This run uses the ASAP7 PDK with modified .lib files. The gates' delay, capacitance and power values were changed, so the results differ from those of the original ASAP7. The other PDK files (.lef, .gds, wire RC) are unchanged.

`config.mk`:
```
export PLATFORM = asap7
export DESIGN_NAME = seven_segment_scan
export DESIGN_NICKNAME = d
export VERILOG_FILES = /design/src/rtl/seven_segment_scan.sv
export SDC_FILE = /design/constraint.sdc
export NUM_CORES = 1
export LEC_CHECK = 0
export BUFFER_PORTS_ARGS = -buffer_cell BUFx2_ASAP7_75t_R
export CORE_MARGIN = 1
export CORE_UTILIZATION = 41
export CORNER = TC
export DETAILED_ROUTE_END_ITERATION = 8
export PLACE_DENSITY_LB_ADDON = 0.12
export SYNTH_ARGS = -nofsm -noshare
export SYNTH_HDL_FRONTEND = slang
export SYNTH_SLANG_ARGS = --single-unit
export TC_NLDM_LIB_FILES = /design/modified/asap7sc7p5t_AO_RVT_TT_nldm_211120.lib /design/modified/asap7sc7p5t_INVBUF_RVT_TT_nldm_220122.lib /design/modified/asap7sc7p5t_OA_RVT_TT_nldm_211120.lib /design/modified/asap7sc7p5t_SIMPLE_RVT_TT_nldm_211120.lib /design/modified/asap7sc7p5t_SEQ_RVT_TT_nldm_220123.lib
```
`constraint.sdc`:
```
# times in ps, capacitances in fF
create_clock -name clk -period 490 [get_ports clk]
set_clock_uncertainty 10 [all_clocks]
set_input_delay 49 -clock clk [delete_from_list [all_inputs] [get_ports clk]]
set_output_delay 49 -clock clk [all_outputs]
set_load 1 [all_outputs]
```
`src/rtl/seven_segment_scan.sv`:
```
// seven_segment_scan: time-multiplexed driver for a common-anode hex display.
// A pending/active register pair keeps the shown value stable for the whole
// frame. Each digit gets one slot of DIV cycles. During the first GAP cycles of
// a slot every anode is off. All pin-facing outputs are registered.

module seven_segment_scan #(
    parameter int DIGITS = 4,
    parameter int DIV    = 50000,
    parameter int GAP    = 500
) (
    input  logic                  clk,
    input  logic                  rst,
    input  logic                  load,
    input  logic [4*DIGITS-1:0]   value,
    input  logic [DIGITS-1:0]     dp,
    input  logic [DIGITS-1:0]     blank,
    input  logic                  lz_en,
    output logic [6:0]            seg,
    output logic                  dp_n,
    output logic [DIGITS-1:0]     an,
    output logic                  pending,
    output logic                  frame_done
);

    localparam int CW = (DIV > 1) ? $clog2(DIV) : 1;
    localparam int IW = (DIGITS > 1) ? $clog2(DIGITS) : 1;

    localparam logic [CW-1:0] CNT_MAX = CW'(DIV - 1);
    localparam logic [CW-1:0] GAP_CNT = CW'(GAP);
    localparam logic [IW-1:0] IDX_MAX = IW'(DIGITS - 1);

    // Active-low glyphs, bit6 = g down to bit0 = a.
    function automatic logic [6:0] hex_glyph(input logic [3:0] nib);
        logic [6:0] g;
        case (nib)
            4'h0:    g = 7'b1000000;
            4'h1:    g = 7'b1111001;
            4'h2:    g = 7'b0100100;
            4'h3:    g = 7'b0110000;
            4'h4:    g = 7'b0011001;
            4'h5:    g = 7'b0010010;
            4'h6:    g = 7'b0000010;
            4'h7:    g = 7'b1111000;
            4'h8:    g = 7'b0000000;
            4'h9:    g = 7'b0010000;
            4'hA:    g = 7'b0001000;
            4'hB:    g = 7'b0000011;
            4'hC:    g = 7'b1000110;
            4'hD:    g = 7'b0100001;
            4'hE:    g = 7'b0000110;
            4'hF:    g = 7'b0001110;
            default: g = 7'b1111111;
        endcase
        return g;
    endfunction

    logic [CW-1:0]         cnt_r;
    logic [IW-1:0]         idx_r;
    logic [4*DIGITS-1:0]   act_value_r;
    logic [DIGITS-1:0]     act_dp_r;
    logic [DIGITS-1:0]     act_blank_r;
    logic [4*DIGITS-1:0]   pend_value_r;
    logic [DIGITS-1:0]     pend_dp_r;
    logic [DIGITS-1:0]     pend_blank_r;
    logic                  pending_r;
    logic [6:0]            seg_r;
    logic                  dp_n_r;
    logic [DIGITS-1:0]     an_r;
    logic                  frame_done_r;

    logic                  slot_end_s;
    logic                  boundary_s;
    logic [3:0]            nib_s;
    logic                  cur_dp_s;
    logic                  cur_blank_s;
    logic                  supp_s;
    logic                  nz_above_s;
    logic                  dark_s;
    logic [6:0]            seg_nxt_s;
    logic                  dp_n_nxt_s;
    logic [DIGITS-1:0]     an_nxt_s;

    assign slot_end_s = (cnt_r == CNT_MAX);
    assign boundary_s = slot_end_s && (idx_r == IDX_MAX);

    // Slot counter and digit index; the index steps once per slot wrap.
    always_ff @(posedge clk or posedge rst) begin
        if (rst) begin
            cnt_r <= '0;
            idx_r <= '0;
        end else if (slot_end_s) begin
            cnt_r <= '0;
            if (idx_r == IDX_MAX) begin
                idx_r <= '0;
            end else begin
                idx_r <= idx_r + IW'(1);
            end
        end else begin
            cnt_r <= cnt_r + CW'(1);
        end
    end

    // Double buffer. A load on the boundary cycle goes straight to active.
    always_ff @(posedge clk or posedge rst) begin
        if (rst) begin
            act_value_r  <= '0;
            act_dp_r     <= '0;
            act_blank_r  <= '1;
            pend_value_r <= '0;
            pend_dp_r    <= '0;
            pend_blank_r <= '1;
            pending_r    <= 1'b0;
        end else if (boundary_s) begin
            if (load) begin
                act_value_r <= value;
                act_dp_r    <= dp;
                act_blank_r <= blank;
            end else if (pending_r) begin
                act_value_r <= pend_value_r;
                act_dp_r    <= pend_dp_r;
                act_blank_r <= pend_blank_r;
            end else begin
                act_value_r <= act_value_r;
            end
            pending_r <= 1'b0;
        end else if (load) begin
            pend_value_r <= value;
            pend_dp_r    <= dp;
            pend_blank_r <= blank;
            pending_r    <= 1'b1;
        end else begin
            pending_r <= pending_r;
        end
    end

    // Select the scanned digit. Work out leading-zero suppression from the MSD
    // downward; the blank bits are ignored here.
    always_comb begin
        nib_s       = 4'h0;
        cur_dp_s    = 1'b0;
        cur_blank_s = 1'b1;
        supp_s      = 1'b0;
        nz_above_s  = 1'b0;
        an_nxt_s    = '1;
        for (int i = DIGITS - 1; i >= 0; i--) begin
            nz_above_s = nz_above_s | (act_value_r[4*i +: 4] != 4'h0);
            if (IW'(i) == idx_r) begin
                nib_s       = act_value_r[4*i +: 4];
                cur_dp_s    = act_dp_r[i];
                cur_blank_s = act_blank_r[i];
                supp_s      = lz_en & (i != 0) & ~nz_above_s;
                an_nxt_s[i] = ~(cnt_r >= GAP_CNT);
            end else begin
                an_nxt_s[i] = 1'b1;
            end
        end
    end

    // Decode the segments and decimal point, or force them dark.
    always_comb begin
        dark_s     = cur_blank_s | supp_s;
        seg_nxt_s  = 7'b1111111;
        dp_n_nxt_s = 1'b1;
        if (dark_s) begin
            seg_nxt_s  = 7'b1111111;
            dp_n_nxt_s = 1'b1;
        end else begin
            seg_nxt_s  = hex_glyph(nib_s);
            dp_n_nxt_s = ~cur_dp_s;
        end
    end

    // Output registers; reset drives the display dark at once.
    always_ff @(posedge clk or posedge rst) begin
        if (rst) begin
            seg_r        <= 7'b1111111;
            dp_n_r       <= 1'b1;
            an_r         <= '1;
            frame_done_r <= 1'b0;
        end else begin
            seg_r        <= seg_nxt_s;
            dp_n_r       <= dp_n_nxt_s;
            an_r         <= an_nxt_s;
            frame_done_r <= boundary_s;
        end
    end

    assign seg        = seg_r;
    assign dp_n       = dp_n_r;
    assign an         = an_r;
    assign pending    = pending_r;
    assign frame_done = frame_done_r;

endmodule

```
`asap7_excerpts/config.mk`:
```
# From asap7/config.mk (excerpt)
# A value set with ?= is a default, which the design's own settings replace.
export DONT_USE_CELLS          = *x1p*_ASAP7* *xp*_ASAP7*
export DONT_USE_CELLS          += SDF* ICG*
export IO_PLACER_H             ?= M4
export IO_PLACER_V             ?= M5
export MIN_ROUTING_LAYER       ?= M2
export MIN_CLK_ROUTING_LAYER   ?= M4
export MAX_ROUTING_LAYER       ?= M7
```
`asap7_excerpts/tech.lef`:
```
# From asap7/lef/asap7_tech_1x_201209.lef (excerpt)
LAYER M2
  TYPE ROUTING ;
  DIRECTION HORIZONTAL ;
  WIDTH 0.018 ;
  PITCH 0.045 0.036 ;
END M2
LAYER M3
  TYPE ROUTING ;
  DIRECTION VERTICAL ;
  PITCH 0.036 ;
  WIDTH 0.018 ;
END M3
LAYER M4
  TYPE ROUTING ;
  DIRECTION HORIZONTAL ;
  PITCH 0.048 ;
  WIDTH 0.024 ;
END M4
LAYER M5
  TYPE ROUTING ;
  DIRECTION VERTICAL ;
  PITCH 0.048 ;
  WIDTH 0.024 ;
END M5
LAYER M6
  TYPE ROUTING ;
  DIRECTION HORIZONTAL ;
  PITCH 0.064 ;
  WIDTH 0.032 ;
END M6
LAYER M7
  TYPE ROUTING ;
  DIRECTION VERTICAL ;
  PITCH 0.064 ;
  WIDTH 0.032 ;
  TYPE ROUTING ;
  DIRECTION VERTICAL ;
END M7
# From asap7/lef/asap7sc7p5t_28_R_1x_220121a.lef (excerpt)
SITE asap7sc7p5t
  CLASS CORE ;
  SIZE 0.054 BY 0.270 ;
END asap7sc7p5t
```
`asap7_excerpts/setRC.tcl`:
```
# From asap7/setRC.tcl (excerpt)
# kohm/um and fF/um, for estimates until the routed wires are extracted.
set_layer_rc -layer M2 -resistance 4.62311E-02 -capacitance 1.84542E-01
set_layer_rc -layer M3 -resistance 3.63251E-02 -capacitance 1.53955E-01
set_layer_rc -layer M4 -resistance 2.03083E-02 -capacitance 1.89434E-01
set_layer_rc -layer M5 -resistance 1.93005E-02 -capacitance 1.71593E-01
set_layer_rc -layer M6 -resistance 1.18619E-02 -capacitance 1.76146E-01
set_layer_rc -layer M7 -resistance 1.25311E-02 -capacitance 1.47030E-01
set_wire_rc -signal -resistance 3.23151E-02 -capacitance 1.73323E-01
set_wire_rc -clock -resistance 5.13971E-02 -capacitance 1.44549E-01
```
`asap7_excerpts/modified/cells.lib`:
```
/* modified .lib (not the original values) */
/* An excerpt, not the whole library; the values are the modified ones that the flow read. It holds,
   for a selection of cell families, the type with the most total area after synthesis of the first
   run. Some cells of the worst setup path after layout of the first run are included. Delay tables
   are given for some arcs of that path, cut to the rows and columns near its slews and loads. Where
   several tables fit an arc's edges, the slowest sets its delay; tables that set no delay on this
   path are left out. The other tables are samples, cut to their first index points. All files have
   the units and conditions of the first. Other cells, attributes and tables are omitted. */
/* /design/modified/asap7sc7p5t_AO_RVT_TT_nldm_211120.lib (modified) */
library (asap7sc7p5t_AO_RVT_TT_nldm_211120) {
  delay_model : table_lookup;
  capacitive_load_unit (1,ff);
  leakage_power_unit : "1pW";
  time_unit : "1ps";
  voltage_unit : "1V";
  input_threshold_pct_fall : 50;
  input_threshold_pct_rise : 50;
  nom_voltage : 0.7;
  output_threshold_pct_fall : 50;
  output_threshold_pct_rise : 50;
  slew_lower_threshold_pct_fall : 10;
  slew_lower_threshold_pct_rise : 10;
  slew_upper_threshold_pct_fall : 90;
  slew_upper_threshold_pct_rise : 90;
  lu_table_template (delay_template_7x7_x1) {
    variable_1 : input_net_transition;
    variable_2 : total_output_net_capacitance;
  }
  power_lut_template (power_template_7x7_x1) {
    variable_1 : input_transition_time;
    variable_2 : total_output_net_capacitance;
  }
  cell (AO211x2_ASAP7_75t_R) {
    area : 0.23328;
    pin (Y) {
      direction : output;
      function : "(A1 * A2) + (B) + (C)";
      timing () {
        related_pin : "B";
        timing_sense : positive_unate;
        timing_type : combinational;
        when : "(A1 * !A2 * !C)";
        cell_rise (delay_template_7x7_x1) {
          index_1 ("10, 20, 40, 80");
          index_2 ("1.44, 2.88");
          values ( \
            "15.6934, 18.0337", \
            "17.8719, 20.2083", \
            "21.9739, 24.3092", \
            "28.2322, 30.7074" \
          );
        }
      }
    }
    pin (A1) {
      direction : input;
      capacitance : 0.940838;
    }
    pin (A2) {
      direction : input;
      capacitance : 0.886486;
    }
    pin (B) {
      direction : input;
      capacitance : 0.852939;
    }
    pin (C) {
      direction : input;
      capacitance : 0.894264;
    }
  }
  cell (AO22x1_ASAP7_75t_R) {
    area : 0.13122;
    leakage_power () {
      value : 223.737;
    }
    pin (Y) {
      direction : output;
      function : "(A1 * A2) + (B1 * B2)";
      internal_power () {
        related_pin : "B2";
        when : "(!A1 * !A2 * B1)";
        rise_power (power_template_7x7_x1) {
          index_1 ("5, 10");
          index_2 ("0.72, 1.44, 2.88");
          values ( \
            "0.0674368, 0.0702007, 0.0728162", \
            "0.065598, 0.0680797, 0.0707538" \
          );
        }
      }
    }
    pin (A1) {
      direction : input;
      capacitance : 0.388217;
    }
    pin (A2) {
      direction : input;
      capacitance : 0.424919;
    }
    pin (B1) {
      direction : input;
      capacitance : 0.412809;
    }
    pin (B2) {
      direction : input;
      capacitance : 0.44038;
    }
  }
}
/* /design/modified/asap7sc7p5t_INVBUF_RVT_TT_nldm_220122.lib (modified) */
library (asap7sc7p5t_INVBUF_RVT_TT_nldm_211120) {
  lu_table_template (delay_template_7x7_x1) {
    variable_1 : input_net_transition;
    variable_2 : total_output_net_capacitance;
  }
  cell (BUFx2_ASAP7_75t_R) {
    area : 0.0729;
    leakage_power () {
      value : 219.646;
    }
    pin (Y) {
      direction : output;
      function : "A";
      timing () {
        related_pin : "A";
        timing_sense : positive_unate;
        timing_type : combinational;
        cell_rise (delay_template_7x7_x1) {
          index_1 ("5, 10");
          index_2 ("1.44, 2.88");
          values ( \
            "15.0824, 18.0353", \
            "16.6656, 19.5565" \
          );
        }
      }
    }
    pin (A) {
      direction : input;
      capacitance : 0.438109;
    }
  }
  cell (INVx1_ASAP7_75t_R) {
    area : 0.04374;
    leakage_power () {
      value : 70.5991;
    }
    pin (Y) {
      direction : output;
      function : "!A";
      timing () {
        related_pin : "A";
        timing_sense : negative_unate;
        timing_type : combinational;
        cell_rise (delay_template_7x7_x1) {
          index_1 ("40, 80, 160");
          index_2 ("5.76, 11.52, 23.04, 46.08");
          values ( \
            "43.9581, 68.7643, 118.578, 218.67", \
            "59.7516, 85.7485, 135.333, 234.868", \
            "82.2479, 116.71, 169.408, 268.124" \
          );
        }
      }
    }
    pin (A) {
      direction : input;
      capacitance : 0.43395;
    }
  }
}
/* /design/modified/asap7sc7p5t_OA_RVT_TT_nldm_211120.lib (modified) */
library (asap7sc7p5t_OA_RVT_TT_nldm_211120) {
  lu_table_template (delay_template_7x7_x1) {
    variable_1 : input_net_transition;
    variable_2 : total_output_net_capacitance;
  }
  cell (OA211x2_ASAP7_75t_R) {
    area : 0.11664;
    pin (Y) {
      direction : output;
      function : "(A1 * B * C) + (A2 * B * C)";
      timing () {
        related_pin : "A2";
        timing_sense : positive_unate;
        timing_type : combinational;
        cell_rise (delay_template_7x7_x1) {
          index_1 ("40, 80, 160");
          index_2 ("1.44, 2.88");
          values ( \
            "30.6231, 34.1602", \
            "37.3011, 40.9549", \
            "46.2776, 50.0565" \
          );
        }
      }
    }
    pin (A1) {
      direction : input;
      capacitance : 0.385593;
    }
    pin (A2) {
      direction : input;
      capacitance : 0.408357;
    }
    pin (B) {
      direction : input;
      capacitance : 0.311111;
    }
    pin (C) {
      direction : input;
      capacitance : 0.319519;
    }
  }
  cell (OA21x2_ASAP7_75t_R) {
    area : 0.10206;
    leakage_power () {
      value : 190.27;
    }
    pin (Y) {
      direction : output;
      function : "(A1 * B) + (A2 * B)";
    }
    pin (A1) {
      direction : input;
      capacitance : 0.4382;
    }
    pin (A2) {
      direction : input;
      capacitance : 0.462064;
    }
    pin (B) {
      direction : input;
      capacitance : 0.452397;
    }
  }
}
/* /design/modified/asap7sc7p5t_SIMPLE_RVT_TT_nldm_211120.lib (modified) */
library (asap7sc7p5t_SIMPLE_RVT_TT_nldm_211120) {
  lu_table_template (delay_template_7x7_x1) {
    variable_1 : input_net_transition;
    variable_2 : total_output_net_capacitance;
  }
  power_lut_template (power_template_7x7_x1) {
    variable_1 : input_transition_time;
    variable_2 : total_output_net_capacitance;
  }
  cell (AND2x2_ASAP7_75t_R) {
    area : 0.08748;
    leakage_power () {
      value : 152.782;
    }
    pin (Y) {
      direction : output;
      function : "(A * B)";
    }
    pin (A) {
      direction : input;
      capacitance : 0.512326;
    }
    pin (B) {
      direction : input;
      capacitance : 0.557901;
    }
  }
  cell (AND4x1_ASAP7_75t_R) {
    area : 0.10206;
    pin (Y) {
      direction : output;
      function : "(A * B * C * D)";
      timing () {
        related_pin : "D";
        timing_sense : positive_unate;
        timing_type : combinational;
        cell_rise (delay_template_7x7_x1) {
          index_1 ("5, 10, 20, 40");
          index_2 ("0.72, 1.44");
          values ( \
            "31.3639, 35.7739", \
            "32.3267, 36.7363", \
            "33.9787, 38.3811", \
            "36.7356, 41.1962" \
          );
        }
      }
    }
    pin (A) {
      direction : input;
      capacitance : 0.630297;
    }
    pin (B) {
      direction : input;
      capacitance : 0.585672;
    }
    pin (C) {
      direction : input;
      capacitance : 0.582262;
    }
    pin (D) {
      direction : input;
      capacitance : 0.601846;
    }
  }
  cell (MAJx2_ASAP7_75t_R) {
    area : 0.13122;
    leakage_power () {
      value : 194.675;
    }
    pin (Y) {
      direction : output;
      function : "(A * B) + (A * C) + (B * C)";
      timing () {
        related_pin : "A";
        timing_sense : positive_unate;
        timing_type : combinational;
        cell_rise (delay_template_7x7_x1) {
          index_1 ("5, 10");
          index_2 ("1.44, 2.88");
          values ( \
            "17.8813, 21.0543", \
            "19.0985, 22.2652" \
          );
        }
      }
    }
    pin (A) {
      direction : input;
      capacitance : 0.448213;
    }
    pin (B) {
      direction : input;
      capacitance : 0.845782;
    }
    pin (C) {
      direction : input;
      capacitance : 0.719257;
    }
  }
  cell (NAND2x1_ASAP7_75t_R) {
    area : 0.08748;
    leakage_power () {
      value : 94.8849;
    }
    pin (Y) {
      direction : output;
      function : "(!A) + (!B)";
      timing () {
        related_pin : "A";
        timing_sense : negative_unate;
        timing_type : combinational;
        cell_rise (delay_template_7x7_x1) {
          index_1 ("5, 10");
          index_2 ("0.72, 1.44, 2.88");
          values ( \
            "8.19791, 10.5396, 15.107", \
            "9.55307, 11.9717, 16.5238" \
          );
        }
      }
      internal_power () {
        related_pin : "B";
        rise_power (power_template_7x7_x1) {
          index_1 ("5, 10, 20");
          index_2 ("0.72, 1.44");
          values ( \
            "0.126032, 0.131045", \
            "0.121074, 0.125002", \
            "0.116169, 0.119157" \
          );
        }
      }
    }
    pin (A) {
      direction : input;
      capacitance : 1.00008;
    }
    pin (B) {
      direction : input;
      capacitance : 1.00023;
    }
  }
  cell (NOR2x1_ASAP7_75t_R) {
    area : 0.08748;
    leakage_power () {
      value : 88.6278;
    }
    pin (Y) {
      direction : output;
      function : "(!A * !B)";
      timing () {
        related_pin : "A";
        timing_sense : negative_unate;
        timing_type : combinational;
        cell_rise (delay_template_7x7_x1) {
          index_1 ("5, 10");
          index_2 ("0.72, 1.44, 2.88");
          values ( \
            "9.8759, 12.8614, 18.7428", \
            "11.4759, 14.4849, 20.3969" \
          );
        }
      }
    }
    pin (A) {
      direction : input;
      capacitance : 0.811102;
    }
    pin (B) {
      direction : input;
      capacitance : 0.823916;
    }
  }
  cell (OR3x1_ASAP7_75t_R) {
    area : 0.08748;
    leakage_power () {
      value : 99.7744;
    }
    pin (Y) {
      direction : output;
      function : "(A) + (B) + (C)";
      timing () {
        related_pin : "A";
        timing_sense : positive_unate;
        timing_type : combinational;
        cell_rise (delay_template_7x7_x1) {
          index_1 ("5, 10");
          index_2 ("0.72, 1.44, 2.88");
          values ( \
            "8.51501, 10.4736, 14.1956", \
            "9.58746, 11.5423, 15.2703" \
          );
        }
      }
    }
    pin (A) {
      direction : input;
      capacitance : 0.615169;
    }
    pin (B) {
      direction : input;
      capacitance : 0.575184;
    }
    pin (C) {
      direction : input;
      capacitance : 0.575482;
    }
  }
  cell (TIEHIx1_ASAP7_75t_R) {
    area : 0.04374;
    leakage_power () {
      value : 1.0522;
    }
    pin (H) {
      direction : output;
      function : "1";
    }
  }
  cell (XOR2x2_ASAP7_75t_R) {
    area : 0.16038;
    leakage_power () {
      value : 244.081;
    }
    pin (Y) {
      direction : output;
      function : "(A * !B) + (!A * B)";
      timing () {
        related_pin : "A";
        timing_sense : positive_unate;
        timing_type : combinational;
        when : "!B";
        cell_rise (delay_template_7x7_x1) {
          index_1 ("5, 10, 20");
          index_2 ("1.44, 2.88, 5.76");
          values ( \
            "23.7412, 27.7677, 34.6683", \
            "24.9845, 29.0082, 35.9087", \
            "27.2898, 31.2947, 38.1711" \
          );
        }
      }
    }
    pin (A) {
      direction : input;
      capacitance : 0.653794;
    }
    pin (B) {
      direction : input;
      capacitance : 0.690142;
    }
  }
}
/* /design/modified/asap7sc7p5t_SEQ_RVT_TT_nldm_220123.lib (modified) */
library (asap7sc7p5t_SEQ_RVT_TT_nldm_220123) {
  lu_table_template (delay_template_7x7) {
    variable_1 : input_net_transition;
    variable_2 : total_output_net_capacitance;
  }
  power_lut_template (passive_power_template_7x1) {
    variable_1 : input_transition_time;
  }
  cell (DFFASRHQNx1_ASAP7_75t_R) {
    area : 0.37908;
    leakage_power () {
      value : 392.435;
    }
    pin (QN) {
      direction : output;
      function : "IQN";
      timing () {
        related_pin : "CLK";
        timing_sense : non_unate;
        timing_type : rising_edge;
        cell_fall (delay_template_7x7) {
          index_1 ("10, 20, 40");
          index_2 ("5.76, 11.52, 23.04");
          values ( \
            "64.2521, 81.1153, 111.358", \
            "66.8754, 83.74, 113.984", \
            "71.2993, 88.1759, 118.396" \
          );
        }
      }
    }
    pin (CLK) {
      direction : input;
      capacitance : 0.453641;
      internal_power () {
        when : "(!D * !RESETN * !SETN * !QN)";
        rise_power (passive_power_template_7x1) {
          index_1 ("5, 10");
          values ( \
            "0.202931, 0.200722" \
          );
        }
      }
    }
    pin (D) {
      direction : input;
      capacitance : 0.550445;
    }
    pin (RESETN) {
      direction : input;
      capacitance : 0.724994;
    }
    pin (SETN) {
      direction : input;
      capacitance : 1.05786;
    }
    ff (IQN,IQNN) {
      clear : "!SETN";
      clocked_on : "CLK";
      next_state : "!D";
      preset : "!RESETN";
    }
  }
}
```
# results with the modified .lib
# Cells and area after synthesis of the first run, for the excerpt's cell types
[synth_cells_by_type]
columns = ["cell_type", "count", "total_area_um2"]
rows = [
  ["DFFASRHQNx1", 80, 30.326],
  ["AO22x1", 22, 2.887],
  ["NAND2x1", 31, 2.712],
  ["OA21x2", 26, 2.654],
  ["NOR2x1", 28, 2.449],
  ["INVx1", 51, 2.231],
  ["AND2x2", 19, 1.662],
  ["AO211x2", 7, 1.633],
  ["BUFx2", 18, 1.312],
  ["AND4x1", 11, 1.123],
  ["XOR2x2", 6, 0.962],
  ["OA211x2", 8, 0.933],
  ["OR3x1", 9, 0.787],
  ["MAJx2", 1, 0.131],
  ["TIEHIx1", 1, 0.044],
  ["other types (22)", 91, 10.716],
  ["total", 409, 62.563],
]

# Worst setup path after layout of the first run, arc by arc
# Extracted parasitics: loads include the wires, and delays are computed at the effective capacitance, not at the whole load.
[layout_path_start]
path_type = "register -> register"
launch_clock_arrival_ps = 53.6
[layout_path_arcs]
columns = ["cell_type", "pins", "edge_in_out", "wire_delay_in_ps", "in_slew_ps", "load_fF", "arc_delay_ps", "out_arrival_ps"]
rows = [
  ["DFFASRHQNx1", "CLK->QN", "rise->fall", 0.0, 20.9, 14.18, 89.1, 142.7],
  ["INVx1", "A->Y", "fall->rise", 2.4, 91.8, 13.19, 96.3, 241.4],
  ["OA211x2", "A2->Y", "rise->rise", 1.6, 145.9, 0.72, 42.8, 285.8],
  ["AND4x1", "D->Y", "rise->rise", 0.1, 12.8, 0.74, 32.9, 318.8],
  ["AO221x1", "A1->Y", "rise->rise", 0.1, 15.8, 5.94, 32.8, 351.7],
  ["AO211x2", "B->Y", "rise->rise", 1.2, 39.0, 0.63, 20.5, 373.4],
]
[layout_path_end]
arrival_ps = 373.4
t_required_ps = 521.4
slack_ps = 148.0

# results with the modified .lib
==> metrics.yaml, run 1 <==
status: "complete, no violations"
hold_start: "value[5]"
maxSlewViolCount: 0
dr.pass1.iters: 3
synth_top_area_cell: "DFFASRHQNx1"
track_usage: 0.0675
cts_resized: 0
die_w_um: 14.4
cp.required_ps: 521
fin_setup_tns_ps: 0
hold_path_end: "pend_value_r[5]"
cts_tree: "built"
die_area_sq_um: 206
cts_setup_buffers: 0
p_leak_uw: 0.0730
power_density_nw_per_um2: 3390
antenna_cells: 0
critPathKind: "reg2reg"
vias: 4013
max_stage_delay_ps: 96
reg2reg_depth: 5
grt_pass1_wl_um: 1800
drv_cap: 0
yosysUniqueCellTypes: 37
timing.rr.start: "idx_r[1]"
clockBufferDepth: 2
drtAntennaViolNets: 0
finalCritPeriodShare: 0.698
avgSynthCellArea_sq_um: 0.153
routabilityCongestion: 0.522
worst_pin_slew_ps: 210
maxSlewHeadroom: 0.343
nFillCells: 753
async_flop_share: 1.00
area_growth_pct: 15.9
portBuffers: 41
h-tree-depth: 3
rows: 45
endpoint_kind: "flip-flop"
grt_max_degree: 58
crit_arrival_ps: 373
cts_inserted_buffers: 9
ys_ff_latch: 80
grt_pass1_vias: 3588
ios: 42
ys_warn_count: 1
hold_depth: 2
clk-insertion-delay-late_ps: 54
setup_ws_ps: 148
synth_ff_type: "DFFASRHQNx1"
final_cell_mix: "DFFASRHQNx1 (80), TIEHIx1 (80), BUFx2 (55)"
root_buffer: "BUFx4"
synthesis.instances: 409
synth_top_area_frac: 0.485
ir_drop_mv: 1.10
crit_fanout: 21
clock_sinks: 80
start_kind: "flip-flop"
core_sq_um: 150
grt_overflow_total: 0
drive_gt1_frac: 0.331
via_per_inst: 6.39
reg2reg_to: "seg[0]"
wire_per_inst_um: 1.76
finalHoldViolCount: 0
place_ws_ps: 153
hpwl_um: 768
initial_core_util: 0.418
setup_violations: 0
die_h_um: 14.4
drc: 0
drt_iter0_drc: 98
fmaxAchievable_ghz: 2.92
fin_nets: 561
path_clk_slew_ps: 22
r2r_slack_ps: 148
synthesis.area_sq_um: 62.6
crit_chain: "INVx1, OA211x2, AND4x1, AO221x1, AO211x2"
finalCriticalPeriod_ps: 342
synth_seq_area_share: 0.485
rsz0062_at_grt: "no"
wirelength_um: 1110
crit_slowest_cell: "INVx1"
synth.area.top_cells: "DFFASRHQNx1 (48%), AO22x1 (4.6%), NAND2x1 (4.3%)"
hold_path.class: "in2reg"
[cell families (layout without fill, tap and decap cells)]
kind of cell | count (synthesis) | after routing | share of synthesized area
buf+inv | 74 | 124 | 0.0664
compound gates | 112 | 112 | 0.221
fa+ha+maj | 1 | 1 | 0.00210
flops | 80 | 80 | 0.485
simple gates | 131 | 131 | 0.199
xor+xnor | 10 | 10 | 0.0256
other cells | 1 | 80 | 0.000699
[per-layer routing]
| metal | wire length, um | vias up | track usage |
|---|---|---|---|
| M1 | - | 1570 | - |
| M5 | 26 | 0 | 0.0200 |
| M2 | 500 | 2279 | 0.164 |
| M4 | 64 | 28 | 0.0255 |
| M6 | 0 | 0 | 0 |
| M7 | 0 | - | 0 |
| M3 | 514 | 136 | 0.123 |
[state kept, by name, indices dropped and copies added, names as in the netlist]
name,cells
dp_n,1
pend_value_r,16
an,4
act_blank_r,4
idx_r,2
pending,1
pend_blank_r,4
pend_dp_r,4
act_dp_r,4
act_value_r,16
seg,7
frame_done,1
cnt_r,16
[critical path, delay by kind of cell (launching register included)]
kind	cells	cell delay [ps]
AND/OR/NAND/NOR	1	33
AO/OA/AOI/OAI	3	96
flip-flops	1	89
buffers and inverters	1	96
[where the power goes]
group          switching (uW)  internal, uW  leakage, uW
clock network            67.1          27.2      0.00284
registers                3.31           119       0.0203
logic                    18.8          10.6       0.0498
total                    89.2           157       0.0730
[cell usage after synthesis, types with 3 or more instances]
cell type    instances
XNOR2x2              4
OR2x2                7
AO211x2              7
OA211x2              8
OR3x1                9
NOR2x1              28
INVx1               51
AO21x1               9
AO21x2              20
AND4x1              11
AOI21x1              3
AND3x1               9
OAI21x1              3
AO22x1              22
AO221x1              4
AOI22x1              3
OR5x1                4
DFFASRHQNx1         80
XOR2x2               6
AOI211x1             4
OA21x2              26
BUFx2               18
AND2x2              19
BUFx6f               3
NAND2x1             31
OR4x1                5
[worst max-delay path by stage]
stage / startpoint / to / cells after the start
floorplan: rst / act_blank_r[0] / 1
global placement: idx_r[1] / seg[0] / 5
detailed placement: idx_r[1] / seg[0] / 5
CTS: idx_r[1] / seg[0] / 5
global route: idx_r[1] / seg[0] / 5
finish: idx_r[1] / seg[0] / 5
[stage by stage]
step	power [uW]	std cells	hold slack, ps	util	instance area [sq um]
floorplan	148	488	31.3	-	66.0
finish	246	628	4.33	0.485	72.5
global route	257	628	-0.0585	0.485	72.5
global placement	154	598	33.9	0.467	69.9
CTS	248	614	1.54	0.478	71.5
detailed placement	154	598	34.5	0.467	69.9
[what timing repair did]
action                     CTS  global route
hold buffers                 0            14
hold endpoints to repair     0            14
setup endpoints to repair    0             0
[area by class of cell]
type | instances | area (sq um) | share of cell area
flip-flops and latches | 80 | 30.3 | 0.418
multi-input cells | 254 | 28.0 | 0.387
repair buffers | 57 | 4.18 | 0.0577
tie cells | 80 | 3.50 | 0.0483
well taps | 90 | 2.62 | 0.0362
inverters | 51 | 2.26 | 0.0312
clock buffers | 10 | 1.02 | 0.0141
clock inverters | 6 | 0.554 | 0.00764
No activity file was read; power rests on OpenSTA's default activity.
==> run 2: changes to the inputs <==
clock period = 330 ps   (was 490 ps; I/O delays follow)
# results with the modified .lib
==> run 2 against run 1 <==
Against the previous run: count of clock-buffer cells in the layout up 2; sequential share of layout area down 2.2 points; wire length up 2.9%; cell count up 6.7%; cell area up 5.6%; critical path type unchanged; highest routed layer unchanged.
==> metrics.yaml, run 2 (same netlist as run 1, synthesis figures left out) <==
status: "complete, no violations"  # unchanged
core_sq_um: 150  # unchanged
clockBufferDepth: 2  # unchanged
setup_violations: 0  # unchanged
power.switching_uw: 132  # was 89.2 uW
fmaxAchievable_ghz: 3.42  # was 2.92 GHz
combPwrFrac: 0.125  # was 0.120
fin_util: 0.512  # was 0.485
endpoint_kind: "flip-flop"  # unchanged
cts_inserted_buffers: 9  # unchanged
clk-insertion-delay-late_ps: 55  # was 54 ps
hold_path.class: "in2reg"  # unchanged
finalCriticalPeriod_ps: 292  # was 342 ps
h-tree-depth: 3  # unchanged
die_h_um: 14.4  # unchanged
die_w_um: 14.4  # unchanged
crit_buf_inv: 1  # unchanged
max_stage_delay_ps: 60  # was 96 ps
hpwl_um: 804  # was 768 um
dr.pass1.iters: 4  # was 3
grt_pass1_vias: 3857  # was 3588
initial_core_util: 0.418  # unchanged
p_clk_frac: 0.411  # was 0.384
finalCritPeriodShare: 0.886  # was 0.698
crit_fanout: 10  # was 21
cp_common_cell: "AND5x2"
area_growth_pct: 22.4  # was 15.9%
drc: 0  # unchanged
drv_cap: 0  # unchanged
fin_setup_tns_ps: 0  # unchanged
largestRegisters: "act_value_r x16, cnt_r x16, pend_value_r x16"  # unchanged
worst_pin_slew_ps: 103  # was 210 ps
p_leak_uw: 0.0813  # was 0.0730 uW
via_per_inst: 6.30  # was 6.39
start_kind: "flip-flop"  # unchanged
vias: 4224  # was 4013
maxSlewViolCount: 0  # unchanged
finalHoldViolCount: 0  # unchanged
clock_sinks: 80  # unchanged
drive_gt1_frac: 0.379  # was 0.331
hold_slack_ps: 4.20  # was 4.33 ps
wirelength_um: 1140  # was 1110 um
mostFrequentLayoutCell: "BUFx2"
cts_setup_buffers: 0  # unchanged
die_area_sq_um: 206  # unchanged
cts_resized: 0  # unchanged
wire_per_inst_um: 1.70  # was 1.76 um
grt_max_degree: 30  # was 58
drtAntennaViolNets: 0  # unchanged
drt_iter0_drc: 64  # was 98
path_clk_slew_ps: 21  # was 22 ps
grt_overflow_total: 0  # unchanged
crit_arrival_ps: 333  # was 373 ps
track_usage: 0.0692  # was 0.0675
pwr-share-seq: 0.463  # was 0.496
swShare: 0.339  # was 0.363
p_int_uw: 259  # was 157 uW
crit_chain: "AND4x1, AND5x2, AND5x2, BUFx6f, NOR2x1, AO21x2"  # was INVx1, OA211x2, AND4x1, AO221x1, AO211x2
grt_pass1_wl_um: 1860  # was 1800 um
cts_tree: "built"  # unchanged
root_buffer: "BUFx4"  # unchanged
final_cell_mix: "BUFx2 (84), DFFASRHQNx1 (80), TIEHIx1 (80)"  # was DFFASRHQNx1 (80), TIEHIx1 (80), BUFx2 (55)
ir_drop_mv: 1.55  # was 1.10 mV
rows: 45  # unchanged
rsz0062_at_grt: "no"  # unchanged
critPathKind: "reg2reg"  # unchanged
fin_nets: 603  # was 561
power_density_nw_per_um2: 5110  # was 3390 nW/um^2
cp.required_ps: 370  # was 521 ps
maxSlewHeadroom: 0.678  # was 0.343
path_delay_family: "simple AND/OR/NAND/NOR gates"  # was buffers and inverters
antenna_cells: 0  # unchanged
nFillCells: 787  # was 753
routabilityCongestion: 0.525  # was 0.522
crit_slowest_cell: "AND5x2"  # was INVx1
ios: 42  # unchanged
portBuffers: 41  # unchanged
[run 2: changes by cell type in the layout (fill, tap and decap cells not counted)]
cell          delta
BUFx6f           +3
CKINVDCx5p33     +1
INVx2            -1
INVx6            -3
BUFx3           +10
BUFx2           +29
BUFx16f          +2
INVx3            +1
[run 2: power by group through the flow]
stage	Clock [uW]	Combinational, uW	Sequential, uW
6_report	161	49.0	181
5_1_grt	174	53.1	182
4_1_cts	165	46.7	181
3_5_place_dp	0	43.3	186
3_3_place_gp	0	42.9	186
2_1_floorplan	0	33.6	186
[run 2: layout make-up]
cell class | instances | area [sq um] | area share
Clock buffer | 12 | 1.66 | 0.0217
Sequential cell | 80 | 30.3 | 0.396
Tap cell | 90 | 2.62 | 0.0343
Timing Repair Buffer | 99 | 7.61 | 0.0994
Clock inverter | 4 | 0.539 | 0.00705
Inverter | 51 | 2.26 | 0.0295
Multi-Input combinational cell | 254 | 28.0 | 0.366
Tie cell | 80 | 3.50 | 0.0457
[run 2: path summary, 6_finish.rpt]
| path | from | end | slack (ps) | cells past startpoint |
|---|---|---|---|---|
| min reg2reg | cnt_r[0] | cnt_r[0] | 35 | 0 |
| min in group asynchronous | rst | cnt_r[2] | 7 | 3 |
| max reg2reg | cnt_r[12] | act_value_r[8] | 38 | 6 |
| max | cnt_r[12] | act_value_r[8] | 38 | 6 |
| max in group asynchronous | rst | seg[4] | 214 | 4 |
| min | value[4] | pend_value_r[4] | 4 | 3 |
[run 2: stage by stage]
step | instance area [sq um] | setup WS (ps) | power [uW] | std cells
4_1_cts | 75.2 | 38.4 | 393 | 652
3_5_place_dp | 71.2 | 41.1 | 230 | 611
3_3_place_gp | 71.2 | 42.7 | 229 | 611
5_1_grt | 76.6 | 30.6 | 409 | 670
6_report | 76.6 | 37.6 | 391 | 670
2_1_floorplan | 66.0 | 63.4 | 220 | 488
[run 2: what timing repair did]
item / CTS / global route
hold endpoints to repair: 65 / 18
hold buffers: 25 / 18
setup endpoints to repair: 0 / 0
[run 2: worst reg2reg max path, stage delays in order, from the launching register on]
cell and delay [ps]:
DFFASRHQNx1 58, AND4x1 43, AND5x2 55, AND5x2 61
BUFx6f 29, NOR2x1 15, AO21x2 17
[run 2: layer usage]
layer  global-route usage  wire length, um  vias to the layer above
M5                 0.0250               30                        0
M6                      0                0                        0
M1                      -                -                     1654
M4                 0.0198               66                       28
M7                      0                0                        -
M3                  0.128              544                      163
M2                  0.168              495                     2379
==> run 3: changes to the inputs <==
SLEW_MARGIN = 20   (was not set)
clock period = 230 ps   (was 330 ps; I/O delays follow)
# results with the modified .lib
==> run 3 against run 2 <==
Against the previous run: the flow now finishes with violations (negative setup slack); sequential power is 44% higher; clock power increased by 23%; global-route usage grew 0.44 points; largest cell class unchanged; highest routed layer unchanged.
==> metrics.yaml, run 3 (same netlist as run 1, synthesis figures left out) <==
wl_m3_um: 613  # was 544 um
cts_inserted_buffers: 9  # unchanged
hold_path_end: "act_value_r[7]"  # was pend_value_r[4]
finalCritPeriodShare: 1.07  # was 0.886
root_buffer: "BUFx4"  # unchanged
h-tree-depth: 3  # unchanged
fin_nets: 660  # was 603
grt_use_m2: 0.169  # was 0.168
via_per_inst: 6.17  # was 6.30
status: "finished, violations left"  # was complete, no violations
hold_start: "value[7]"  # was value[4]
core_sq_um: 150  # unchanged
fmaxAchievable_ghz: 4.06  # was 3.42 GHz
reg2reg_to: "pend_value_r[12]"  # was act_value_r[8]
rsz0062_at_grt: "yes"  # was no
grt_util_m4: 0.0200  # was 0.0198
crit_start: "cnt_r[10]"  # was cnt_r[12]
largestRegisters: "act_value_r x16, cnt_r x16, pend_value_r x16"  # unchanged
p_total_uw: 534  # was 391 uW
drtAntennaViolNets: 0  # unchanged
cts_tree: "built"  # unchanged
grt_pass1_vias: 4093  # was 3857
cp.required_ps: 261  # was 370 ps
die_w_um: 14.4  # unchanged
rows: 45  # unchanged
path_clk_slew_ps: 21  # about the same
reg2reg_depth: 6  # unchanged
die_area_sq_um: 206  # unchanged
wire_per_inst_um: 1.69  # was 1.70 um
fin_util: 0.548  # was 0.512
setup_ws_ps: -16.0  # was 37.6 ps
track_usage: 0.0736  # was 0.0692
r2r_slack_ps: -16  # was 38 ps
drv_cap: 0  # unchanged
start_kind: "flip-flop"  # unchanged
worst_pin_slew_ps: 99.2  # was 103 ps
antenna_cells: 0  # unchanged
grt_overflow_total: 0  # unchanged
violations: "negative setup slack"
drc: 0  # unchanged
critPathKind: "reg2reg"  # unchanged
crit_fanout: 9  # was 10
area_growth_pct: 31.0  # was 22.4%
drt_iter0_drc: 66  # was 64
clk-insertion-delay-late_ps: 55  # about the same
timing.rr.start: "cnt_r[10]"  # was cnt_r[12]
power_density_nw_per_um2: 6520  # was 5110 nW/um^2
initial_core_util: 0.418  # unchanged
clockBufferDepth: 2  # unchanged
portBuffers: 41  # unchanged
die_h_um: 14.4  # unchanged
hpwl_um: 854  # was 804 um
drive_gt1_frac: 0.446  # was 0.379
ios: 42  # unchanged
place_ws_ps: -15.2  # was 41.1 ps
ir_drop_mv: 2.22  # was 1.55 mV
drt-m2-wl_um: 510  # was 495 um
setup_violations: 52  # was 0
maxSlewHeadroom: 0.690  # was 0.678
vias: 4485  # was 4224
hold_depth: 4  # was 3
finalHoldViolCount: 0  # unchanged
mostFrequentLayoutCell: "BUFx2"  # unchanged
grt_use_m3: 0.145  # was 0.128
grt_pass1_wl_um: 1970  # was 1860 um
maxSlewViolCount: 0  # unchanged
endpoint_kind: "flip-flop"  # unchanged
p_leak_uw: 0.0997  # was 0.0813 uW
finalCriticalPeriod_ps: 246  # was 292 ps
grt-busiest-layer: "M2"  # unchanged
routabilityCongestion: 0.549  # was 0.525
grt_max_degree: 25  # was 30
hold_path.class: "in2reg"  # unchanged
final_cell_mix: "BUFx2 (95), DFFASRHQNx1 (80), TIEHIx1 (80)"  # was BUFx2 (84), DFFASRHQNx1 (80), TIEHIx1 (80)
clock_sinks: 80  # unchanged
dr.pass1.iters: 3  # was 4
crit_arrival_ps: 277  # was 333 ps
m4_length_um: 72  # was 66 um
wirelength_um: 1230  # was 1140 um
run 3: changes by cell type in the layout (fill, tap and decap cells not counted), sizes merged:
| cell | before | now |
|---|---|---|
| BUF | 111 | 168 |
| CKINVDC | 1 | 0 |
| INV | 54 | 55 |
run 3: how the worst max path moves through the flow:
stage	to	slack, ps	cells past startpoint
finish	pend_value_r[12]	-16	6
global route	act_value_r[10]	-20	5
CTS	act_value_r[2]	-13	6
detailed placement	act_dp_r[1]	-15	6
global placement	act_dp_r[1]	-15	6
floorplan	act_value_r[2]	-27	6
run 3: through the flow:
stage	hold WS, ps	cell area (sq um)	cells	TNS, ps
global route	0.155	82.0	727	-849
global placement	34.5	75.0	645	-471
finish	2.96	82.0	727	-601
floorplan	22.8	66.6	488	-672
CTS	0.211	80.8	716	-510
detailed placement	34.9	75.0	645	-435
run 3: routing by layer:
metal | part of all wire | vias up
M1 | - | 1768
M2 | 0.42 | 2539
M3 | 0.50 | 150
M4 | 0.059 | 28
M5 | 0.026 | 0
M6 | 0 | 0
M7 | 0 | -
run 3: final cells by class:
class | count | area [sq um]
Fill cell | 820 | 67.6
Sequential cell | 80 | 30.3
Multi-Input combinational cell | 254 | 28.4
Timing Repair Buffer | 156 | 13.3
Tie cell | 80 | 3.50
Tap cell | 90 | 2.62
Inverter | 51 | 2.29
Clock buffer | 12 | 1.22
Clock inverter | 4 | 0.321
run 3: power by group:
part	total, uW	internal [uW]	switching [uW]	leakage [uW]
logic	76.3	32.0	44.3	0.0766
registers	261	253	7.55	0.0203
clock network	198	63.1	134	0.00280
total	534	348	186	0.0997
run 3: repair_timing:
action,CTS,global route
setup buffers,0,6
cloned,4,2
endpoints found under the setup margin,53,59
hold buffers,51,3
hold endpoints to repair,66,3
resized for setup,13,7
pin swaps,3,2
run 3: critical path, stage by stage, from the launching register on:
cell and delay, ps:
DFFASRHQNx1 48, AND4x1 40, AND5x2 42, BUFx6f 19
AO31x2 26, BUFx6f 25, OA21x2 18
